## src/rtl/bcd_convert_scheduler.sv

```systemverilog
`default_nettype none
// ============================================================================
// Module      : bcd_convert_scheduler
// Description : Four-requester round-robin scheduler feeding a sequential
//               6-bit binary to 2-digit BCD converter (shift-add-3).
// Revision    : 1.0 - initial release
// ============================================================================
module bcd_convert_scheduler #(
    parameter int MAX_VAL = 49
) (
    input  logic        clk,
    input  logic        rst_n,
    input  logic [3:0]  req,
    input  logic [23:0] data_in,
    output logic [3:0]  ack,
    output logic        busy,
    output logic [3:0]  tens,
    output logic [3:0]  units,
    output logic [1:0]  src,
    output logic        valid
);

    localparam logic [5:0] c_max_val   = 6'(MAX_VAL);
    localparam logic [2:0] c_last_step = 3'd5;
    localparam logic [3:0] c_err_digit = 4'd10;

    typedef enum logic [1:0] {
        IDLE = 2'd0,
        CONV = 2'd1,
        DONE = 2'd2
    } state_t;

    state_t      r_state;
    state_t      w_state_nxt;

    logic [1:0]  r_ptr;
    logic [2:0]  r_step;
    logic [5:0]  r_bin;
    logic [7:0]  r_bcd;
    logic        r_err;
    logic [1:0]  r_cur_src;
    logic [3:0]  r_ack;
    logic        r_valid;
    logic [3:0]  r_tens;
    logic [3:0]  r_units;
    logic [1:0]  r_src;

    logic        w_accept;
    logic        w_busy;
    logic [7:0]  w_req2;
    logic [3:0]  w_rot;
    logic [1:0]  w_off;
    logic [1:0]  w_gnt;
    logic [5:0]  w_operand;
    logic [3:0]  w_units_adj;
    logic [3:0]  w_tens_adj;
    logic [7:0]  w_bcd_nxt;
    logic [5:0]  w_bin_nxt;

    // Rotate requests so bit 0 is the current round-robin head.
    assign w_req2 = {req, req} >> r_ptr;
    assign w_rot  = w_req2[3:0];

    always_comb begin
        w_off = 2'd3;
        if (w_rot[0])      w_off = 2'd0;
        else if (w_rot[1]) w_off = 2'd1;
        else if (w_rot[2]) w_off = 2'd2;
    end

    assign w_gnt = r_ptr + w_off;

    always_comb begin
        w_operand = data_in[5:0];
        case (w_gnt)
            2'd0:    w_operand = data_in[5:0];
            2'd1:    w_operand = data_in[11:6];
            2'd2:    w_operand = data_in[17:12];
            default: w_operand = data_in[23:18];
        endcase
    end

    // One double-dabble step: correct nibbles >= 5, then shift the operand MSB in.
    assign w_units_adj = (r_bcd[3:0] >= 4'd5) ? (r_bcd[3:0] + 4'd3) : r_bcd[3:0];
    assign w_tens_adj  = (r_bcd[7:4] >= 4'd5) ? (r_bcd[7:4] + 4'd3) : r_bcd[7:4];
    assign w_bcd_nxt   = {w_tens_adj[2:0], w_units_adj, r_bin[5]};
    assign w_bin_nxt   = {r_bin[4:0], 1'b0};

    always_ff @(posedge clk or negedge rst_n) begin
        if (!rst_n) begin
            r_state <= IDLE;
        end else begin
            r_state <= w_state_nxt;
        end
    end

    always_comb begin
        w_state_nxt = r_state;
        w_accept    = 1'b0;
        w_busy      = 1'b0;
        case (r_state)
            IDLE: begin
                if (|req) begin
                    w_accept    = 1'b1;
                    w_state_nxt = CONV;
                end
            end
            CONV: begin
                w_busy = 1'b1;
                if (r_step == c_last_step) begin
                    w_state_nxt = DONE;
                end
            end
            DONE: begin
                w_busy = 1'b1;
                if (|req) begin
                    w_accept    = 1'b1;
                    w_state_nxt = CONV;
                end else begin
                    w_state_nxt = IDLE;
                end
            end
            default: begin
                w_state_nxt = IDLE;
            end
        endcase
    end

    always_ff @(posedge clk or negedge rst_n) begin
        if (!rst_n) begin
            r_ptr     <= 2'd0;
            r_step    <= 3'd0;
            r_bin     <= 6'd0;
            r_bcd     <= 8'd0;
            r_err     <= 1'b0;
            r_cur_src <= 2'd0;
            r_ack     <= 4'd0;
            r_valid   <= 1'b0;
            r_tens    <= 4'd0;
            r_units   <= 4'd0;
            r_src     <= 2'd0;
        end else begin
            r_ack   <= 4'd0;
            r_valid <= 1'b0;
            if (w_accept) begin
                r_ack     <= 4'b0001 << w_gnt;
                r_ptr     <= w_gnt + 2'd1;
                r_bin     <= w_operand;
                r_bcd     <= 8'd0;
                r_step    <= 3'd0;
                r_err     <= (w_operand > c_max_val);
                r_cur_src <= w_gnt;
            end else if (r_state == CONV) begin
                r_bin <= w_bin_nxt;
                r_bcd <= w_bcd_nxt;
                if (r_step == c_last_step) begin
                    r_step  <= 3'd0;
                    r_valid <= 1'b1;
                    r_src   <= r_cur_src;
                    r_tens  <= r_err ? c_err_digit : w_bcd_nxt[7:4];
                    r_units <= r_err ? c_err_digit : w_bcd_nxt[3:0];
                end else begin
                    r_step <= r_step + 3'd1;
                end
            end
        end
    end

    assign ack   = r_ack;
    assign busy  = w_busy;
    assign valid = r_valid;
    assign tens  = r_tens;
    assign units = r_units;
    assign src   = r_src;

endmodule
`default_nettype wire

```

## config.mk

```make
export PLATFORM = asap7
export DESIGN_NAME = bcd_convert_scheduler
export DESIGN_NICKNAME = d
export VERILOG_FILES = /design/src/rtl/bcd_convert_scheduler.sv
export SDC_FILE = /design/constraint.sdc
export NUM_CORES = 1
export LEC_CHECK = 0
export BUFFER_PORTS_ARGS = -buffer_cell BUFx2_ASAP7_75t_R
export CORE_ASPECT_RATIO = 0.5
export CORE_MARGIN = 1
export CORE_UTILIZATION = 56
export CORNER = WC
export CTS_BUF_LIST = BUFx16f_ASAP7_75t_R
export CTS_CLUSTER_SIZE = 10
export DETAILED_ROUTE_END_ITERATION = 16
export PLACE_DENSITY = 0.88
export SETUP_SLACK_MARGIN = 20.0
export SYNTH_ARGS = -nofsm -noshare
export SYNTH_HDL_FRONTEND = slang
export SYNTH_SLANG_ARGS = --single-unit
```

## constraint.sdc

```tcl
# times in ps, capacitances in fF
create_clock -name clk -period 530 [get_ports clk]
set_input_delay 53 -clock clk [delete_from_list [all_inputs] [get_ports clk]]
set_output_delay 53 -clock clk [all_outputs]
set_load 2 [all_outputs]
```

# After elaboration in Yosys (flattened, before gate mapping)
# Cells that the tools add are included.
[totals]
word_cells = 64
reg_bits = 39
in_bits = 30
output_inout_bits = 16
[op_classes]
n_bitwise = 1
n_addsub = 5
order_cmp = 3
mux = 26
shifts = 2
n_reduce_logical = 8
eq_ne = 7
[ops]
columns = ["cell", "count"]
rows = [
  ["case mux 6 bit (3 select lines)", 1],
  ["2-to-1 mux 4 bit", 4],
  ["2-to-1 mux 8 bit", 2],
  ["2-to-1 mux 3 bit", 4],
  ["2-to-1 mux 6 bit", 2],
  ["greater-or-equal comparator 4 x 3 -> 1 bit, second input constant", 2],
  ["2-to-1 mux 1 bit", 8],
  ["2-to-1 mux 2 bit", 4],
  ["right shift 8 x 2 -> 3 bit", 1],
  ["> comparator 6 bit, second input constant", 1],
  ["case mux 2 bit (3 select lines)", 1],
  ["adder 4 x 2 -> 4 bit, second input constant", 1],
  ["equality test 2 x 1 -> 1 bit, second input constant", 2],
  ["equality test 2 bit, second input constant", 2],
  ["logical NOT 2 bit", 2],
  ["!= test 2 bit, second input constant", 2],
  ["OR reduction 2 bit", 2],
  ["OR reduction 4 bit", 1],
  ["left shift 1 x 2 -> 4 bit, first input constant", 1],
  ["adder 3 x 1 -> 3 bit, second input constant", 1],
  ["adder 3 x 2 -> 3 bit, second input constant", 1],
  ["equality test 3 bit, second input constant", 1],
  ["AND reduction 3 bit", 1],
  ["adder 2 x 1 -> 2 bit, second input constant", 1],
  ["other kinds (4)", 4],
]

# Longest topological paths before layout
# Gate-level depths: netlist (run 1).
[depth]
word_depth = 8
ltp_mapped = 8
ltp_nobuf = 6

# Worst setup path before layout (run 1)
# Ideal clock, no wire load.
[synth_timing]
kind = "register -> register"
from = "register r_ptr[0]"
to = "register r_err"
setup_time_ps = 10.9
t_arrival_ps = 432.3
stages_incl_launch_ff = 9
period_less_slack_ps = 443.2
required_ps = 519.1
path_buffers = 2
slack_ps = 86.8
cell_sequence = "DFFASRHQNx1 > BUFx6f > NOR2x1 > AO221x1 > AND2x2 > AO222x2 > AO21x1 > AO32x1 > BUFx3"
[synth_between]
elab_chain_cells = 8
elab_cells_between_ends = 10
cone_classes = "add/sub (1); order compare (1); eq/ne (2); shift (1); mux (4); reduce/logical (1)"
[synth_rtl]
columns = ["item", "line_no", "source"]
rows = [
  ["start, declared", "36", "logic [1:0] r_ptr;"],
  ["start signal, assigned", "147", "r_ptr <= w_gnt + 2'd1;"],
  ["right shift 8 x 2 -> 3 bit", "61", "assign w_req2 = {req, req} >> r_ptr;"],
  ["2-to-1 mux 1 bit", "68", "else if (w_rot[2]) w_off = 2'd2;"],
  ["2-to-1 mux 2 bit", "67", "else if (w_rot[1]) w_off = 2'd1;"],
  ["2-to-1 mux 2 bit", "66", "if (w_rot[0]) w_off = 2'd0;"],
  ["adder 2 bit *", "71", "assign w_gnt = r_ptr + w_off;"],
  ["equality test 2 bit (tied with other cells)", "75", "case (w_gnt)"],
  ["case mux 6 bit (3 select lines) *", "75", ""],
  ["> comparator 6 bit *", "151", "r_err <= (w_operand > c_max_val);"],
  ["end signal, assigned", "151", ""],
  ["end, declared", "40", "logic r_err;"],
]
# Every way passes the cells marked *; elsewhere a longest branch is shown, timed or not.
# A chain may end at the register's enable or synchronous reset.

# Worst setup path in the final report (run 1)
[layout_timing]
from = "register r_ptr[0]"
to = "register r_bin[4]"
[layout_between]
elab_chain_cells = 8
elab_cells_between_ends = 10
cone_classes = "add/sub (1); eq/ne (2); shift (1); mux (5); reduce/logical (1)"
[layout_rtl]
columns = ["item", "line_no", "source"]
rows = [
  ["right shift 8 x 2 -> 3 bit", "61", ""],
  ["2-to-1 mux 1 bit", "68", ""],
  ["2-to-1 mux 2 bit", "67", ""],
  ["2-to-1 mux 2 bit", "66", ""],
  ["adder 2 bit *", "71", ""],
  ["equality test 2 bit (tied with other cells)", "75", ""],
  ["case mux 6 bit (3 select lines) *", "75", ""],
  ["2-to-1 mux 6 bit *", "145", "if (w_accept) begin"],
  ["end signal, assigned", "148", "r_bin <= w_operand;"],
  ["end signal, assigned", "154", "r_bin <= w_bin_nxt;"],
  ["end, declared", "38", "logic [5:0] r_bin;"],
]
# Marks and branches as above.

==> flow_summary.ini, run 1 <==
[critical_path]
endpoint_kind = flip-flop
reg2reg_from = r_ptr[0]
r2r-end = r_bin[4]
path_cells = NAND2x1 > AO32x1 > OR2x2 > AO222x2 > OA21x2 > AO221x2
criticalPathCategory = reg -> reg
path_max_fanout = 15
startpoint_type = flip-flop
critical_path_arrival_ps = 530
max_stage_delay_ps = 158
reg2reg_slack_ps = 44
cpMaxStageDelayCell = DFFASRHQNx1
critPathRequiredTime_ps = 573
worstRegToRegCells = 6

[finish]
drive_gt1_share_pct = 34.9
num_antenna_cells = 0
nNetsFinal = 348
final_cells = 356
syn_to_final_growth_pct = 20.5

[clocking]
cts_hold_buf = 0
cts_resized = 0
root_buffer = BUFx16f
cts-buffers-inserted = 5
cts_setup_buffers = 0
clkLatencyLatePin_ps = 55
clockBufferDepth = 2
clkTransAtPathRegs_ps = 15
cts_tree = built
cts_sinks = 39
h-tree-depth = 2

[pwr]
switching_share_pct = 37.3
p_clk_share_pct = 19.7
peakVddDrop_mv = 5.54
seqPwrFrac_pct = 33.5
share_comb_of_total_power_pct = 46.8
switchingPower_w = 0.000148
power_leakage_nw = 400
p_int_w = 0.000248
powerDensity_nw_per_um2 = 9860

[synthesis]
seq_area_frac_synth_pct = 44.3
netlist_area_um2 = 33.3
synth_area_leaders = DFFASRHQNx1 (44%), OA21x2 (8.0%), AO21x1 (5.5%)
synth_top_area_cell = DFFASRHQNx1
ys_seq_elements = 39
synth.distinct_cells = 34
syn_avg_cell_area_um2 = 0.141
synth-warning-count = 1
syn_inst = 237
synthDominantCellAreaShare_pct = 44.3

[global_routing]
grt_pass1_wl_mm = 1.09
grt_use_total_pct = 8.56
busiest_layer = M2
use_m2_pct = 19.8
overflow = 0
grt_pass1_vias = 2290
grt_max_degree = 40
m4_usage_pct = 2.62
grt_use_m3_pct = 16.8

[timing]
finalSetupTns_ps = 0
fin_crit_ps = 486
rsz0062_at_grt = no
slew_viol_final = 0
clock_skew_ps = 2.79
tightestPinTransition_ps = 256
setup_viol = 0
relSlewSlack_pct = 20.0
hold_viol = 0
fmax_ghz = 2.06
min_period_over_period_pct = 91.8

[detailed_routing]
dr.pass1.iters = 4
drc_errors = 0
wl_m2_um = 228
first_iter_violations = 57
routed_via_density = 7.02
wl_m4_um = 79
num_vias = 2500
wl_per_cell_um = 1.85
m3_length_um = 322
drt-total-wl_um = 659
detail-route-antenna-nets = 0

[die]
rows = 19
die_height_um = 7.46
start_util_pct = 59.9
core_area_um2 = 55.7
fp.dieW_um = 12.9
io-pin-count = 46
dieArea_um2 = 96.3

[run]
drv_cap = 0

[placement]
hpwl_um = 509
routabilityCongestion = 0.523
port_buffers = 45
dp.cells = 349

[min_path]
holdCritPathClass = in -> async

[run_status]
status = complete, no violations
cells in the mapped netlist:
master / number
DFFASRHQNx1: 39
INVx1: 30
OA21x2: 26
AO21x1: 21
OR3x1: 14
NAND2x1: 11
NOR2x1: 10
OAI21x1: 10
AND2x2: 9
AND3x1: 9
BUFx2: 7
OAI22x1: 7
AOI21x1: 5
OR2x2: 5
OA211x2: 4
OR4x1: 4
AO222x2: 3
AO32x1: 3
BUFx6f: 3
AOI22x1: 2
BUFx3: 2
AND2x4: 1
AND4x1: 1
AND4x2: 1
AO221x1: 1
AO221x2: 1
AO31x2: 1
BUFx5: 1
INVx2: 1
NAND3x1: 1
NOR2x2: 1
TIEHIx1: 1
XNOR2x2: 1
XOR2x2: 1
layer usage:
layer / vias to the layer above / part of all wire [%]
M1: 940 / -
M2: 1351 / 35
M3: 182 / 49
M4: 27 / 12
M5: 0 / 4.6
M6: 0 / 0
M7: - / 0
state kept, by name (all words and copies together), names as in the netlist:
register / count
ack: 4
r_bcd: 8
r_bin: 6
r_cur_src: 2
r_err: 1
r_ptr: 2
r_state: 2
r_step: 3
src: 2
tens: 4
units: 4
valid: 1
stage by stage:
stage | instance area (µm²) | total power (W) | setup WS [ps] | hold slack [ps] | util (%)
6_report | 40.2 | 0.000396 | 43.7 | 53.6 | 72.1
5_1_grt | 40.2 | 0.000409 | 30.2 | 59.8 | 72.1
4_1_cts | 40.2 | 0.000395 | 49.4 | 58.5 | 72.1
3_5_place_dp | 38.4 | 0.000317 | 52.6 | 83.9 | 69.0
3_3_place_gp | 38.4 | 0.000313 | 63.7 | 82.6 | 69.0
2_1_floorplan | 35.0 | 0.000288 | 86.8 | 24.8 | -
placed cells by master (no fill, tap or decap), drive strengths merged:
cell        n
AND2       10
AND3        9
AND4        2
AO21       21
AO221       2
AO222       3
AO31        1
AO32        3
AOI21       5
AOI22       2
BUF        54
DFFASRHQN  39
INV        33
NAND2      11
NAND3       1
NOR2       11
OA21       26
OA211       4
OAI21      10
OAI22       7
OR2         5
OR3        14
OR4         4
TIEHI      39
XNOR2       1
XOR2        1
power groups by stage:
stage | clock [W] | combinational (W) | sequential (W)
floorplan | 0 | 0.000161 | 0.000126
global placement | 0 | 0.000181 | 0.000132
detailed placement | 0 | 0.000184 | 0.000133
CTS | 0.0000778 | 0.000185 | 0.000133
global route | 0.0000804 | 0.000194 | 0.000135
finish | 0.0000778 | 0.000185 | 0.000133
critical path, delay by kind of cell (launching register included):
| family | cells | cell delay, ps |
|---|---|---|
| AOI/OAI and AO/OA | 4 | 227 |
| DFF | 1 | 158 |
| and+or+nand+nor | 2 | 87 |
area by class of cell:
type                    instances  area [µm²]
clock buffers                   5        1.60
tie cells                      39        1.71
clock inverters                 2       0.117
well taps                      38        1.11
fillers                       285        15.5
inverters                      31        1.37
repair buffers                 49        3.57
multi-input cells             153        15.9
flip-flops and latches         39        14.8
worst max-delay path by stage:
stage               startpoint       end  slack [ps]  depth (start not counted)
floorplan             r_ptr[0]     r_err          87                          8
global placement      r_ptr[0]  r_bin[4]          64                          6
detailed placement    r_ptr[0]  r_bin[4]          53                          6
CTS                   r_ptr[0]  r_bin[4]          49                          6
global route          r_ptr[0]  r_bin[4]          30                          6
finish                r_ptr[0]  r_bin[4]          44                          6
cell families after synthesis:
kind of cell    Yosys count  share of synthesized area (%)
flops                    39                           44.3
compound gates           84                           28.3
buf+inv                  44                           7.83
simple gates             67                           18.5
other cells               1                          0.131
xor+xnor                  2                          0.962
Power figures use the tool's default switching activity.
==> run 2, diff against run 1 <==
==> constraint.sdc (replaced) <==
# times in ps, capacitances in fF
create_clock -name clk -period 486 [get_ports clk]
set_input_delay 48.6 -clock clk [delete_from_list [all_inputs] [get_ports clk]]
set_output_delay 48.6 -clock clk [all_outputs]
set_load 2 [all_outputs]
==> run 2 against run 1 <==
Critical path depth rose by 1. Cell area rose by 0.29%. Clock-buffer cell count did not move. Combinational power rose by 12%. Routed wire length fell by 2.0%. Sequential share of layout area fell by 0.11 points. Fmax rose by 8.2%. First-iteration DRC count rose by 120%. Clock power rose by 9.6%. Sequential power rose by 5%. Clock skew barely moved. Power rose by 9.2%.
==> flow_summary.ini, run 2 (synthesis results as in run 1) <==
[die]
dieArea_um2 = 96.3
rows = 19
core_area_um2 = 55.7
die_height_um = 7.46
start_util_pct = 59.9
fp.dieW_um = 12.9
io-pin-count = 46

[global_routing]
grt_pass1_vias = 2307
busiest_layer = M2
m4_usage_pct = 2.58
grt_pass1_wl_mm = 1.09
use_m2_pct = 20.6
grt_use_m3_pct = 16.0
grt_use_total_pct = 8.61
grt_max_degree = 40
overflow = 0

[timing]
rsz0062_at_grt = no
setup_viol = 0
worst_slack_ps = 36.5
min_period_over_period_pct = 92.5
finalSetupTns_ps = 0
whs_ps = 48.6
slew_viol_final = 0
clock_skew_ps = 2.75
relSlewSlack_pct = 19.1
hold_viol = 0
tightestPinTransition_ps = 259
fmax_ghz = 2.22
fin_crit_ps = 449

[critical_path]
criticalPathCategory = reg -> reg
path_max_fanout = 15
endpoint_kind = flip-flop
critPathRequiredTime_ps = 530
startpoint_type = flip-flop
critical_path_arrival_ps = 493

[pwr]
seqPwrFrac_pct = 32.5
peakVddDrop_mv = 6.43
p_int_w = 0.000271
switching_share_pct = 37.2
share_comb_of_total_power_pct = 47.8
powerDensity_nw_per_um2 = 10700
power_leakage_nw = 402
p_clk_share_pct = 19.7
switchingPower_w = 0.000161

[finish]
syn_to_final_growth_pct = 20.8
drive_gt1_share_pct = 34.7
fin_area_um2 = 40.3
final_cell_mix = BUFx2 (49), DFFASRHQNx1 (39), TIEHIx1 (39), INVx1 (32), OA21x2 (26)
num-fill-cells = 278
largest_registers = r_bcd (8), r_bin (6)
num_antenna_cells = 0
largest_reg_flops = 8
mostFrequentLayoutCell = BUFx2
regMostFlops = r_bcd
nNetsFinal = 349

[placement]
pre_cts_slack_ps = 32.3
port_buffers = 45
hpwl_um = 495
dpl-instance-area_um2 = 38.5
routabilityCongestion = 0.538

[clocking]
cts_resized = 0
h-tree-depth = 2
cts-buffers-inserted = 5
cts_sinks = 39
clkTransAtPathRegs_ps = 14
cts_tree = built
clkLatencyLatePin_ps = 55
clockBufferDepth = 2
root_buffer = BUFx16f

[detailed_routing]
drc_errors = 0
dr.pass1.iters = 3
detail-route-antenna-nets = 0
first_iter_violations = 126
wl_per_cell_um = 1.80
num_vias = 2475
drt-total-wl_um = 646
routed_via_density = 6.91

[run]
drv_cap = 0

[run_status]
status = complete, no violations

[min_path]
holdCritPathClass = in -> async
run 2: cell types whose count changed in the layout (fill, tap and decap cells not counted):
cell,change
BUFx3,+1
INVx1,+2
INVx2,-1
run 2: power groups by stage:
| stage | Sequential, W | Combinational [W] | Clock, W |
|---|---|---|---|
| after floorplan | 0.000138 | 0.000176 | 0 |
| after global placement | 0.000140 | 0.000201 | 0 |
| after detailed placement | 0.000142 | 0.000203 | 0 |
| after CTS | 0.000141 | 0.000205 | 0.0000855 |
| after global routing | 0.000143 | 0.000216 | 0.0000886 |
| final | 0.000140 | 0.000207 | 0.0000853 |
run 2: critical path, cell delays in order, from the launching register on:
cell,delay [ps]
DFFASRHQNx1,81
BUFx3,54
NAND2x1,27
AO32x1,62
OR2x2,49
AO222x2,68
OA21x2,40
AO221x2,55
run 2: area by class of cell:
cell class                      count  area [µm²]  area share (%)
Sequential cell                    39        14.8            36.7
Timing Repair Buffer               50        3.66            9.08
Tie cell                           39        1.71            4.23
Clock buffer                        5        1.60            3.98
Clock inverter                      3       0.146           0.362
Tap cell                           38        1.11            2.75
Multi-Input combinational cell    153        15.9            39.5
Inverter                           31        1.37            3.40
run 2: path summary, 6_finish.rpt:
| path | startpoint | to | slack [ps] | cells after the start |
|---|---|---|---|---|
| max | r_ptr[0] | r_bin[4] | 37 | 7 |
| min in group clk | data_in[0] | r_bin[0] | 59 | 3 |
| min | rst_n | r_ptr[1] | 49 | 1 |
| max in group asynchronous | rst_n | units[3] | 385 | 1 |
| max reg2reg | r_ptr[0] | r_bin[4] | 37 | 7 |
| min reg2reg | units[0] | units[0] | 83 | 1 |
run 2: layer usage:
layer / routed length (µm) / vias to the layer above
M7: 0 / -
M6: 0 / 0
M5: 27 / 0
M4: 88 / 27
M3: 297 / 225
M2: 232 / 1280
M1: - / 943
run 2: repair_timing:
item / CTS / global route
setup buffers: 0 / 1
setup endpoints to repair: 0 / 1
hold buffers: 0 / 0
run 2: per-stage QoR:
step | total power (W) | std cells | util, %
6_report | 0.000432 | 358 | 72.3
3_5_place_dp | 0.000345 | 349 | 69.1
5_1_grt | 0.000448 | 358 | 72.3
3_3_place_gp | 0.000341 | 349 | 69.1
2_1_floorplan | 0.000314 | 275 | -
4_1_cts | 0.000431 | 357 | 72.2
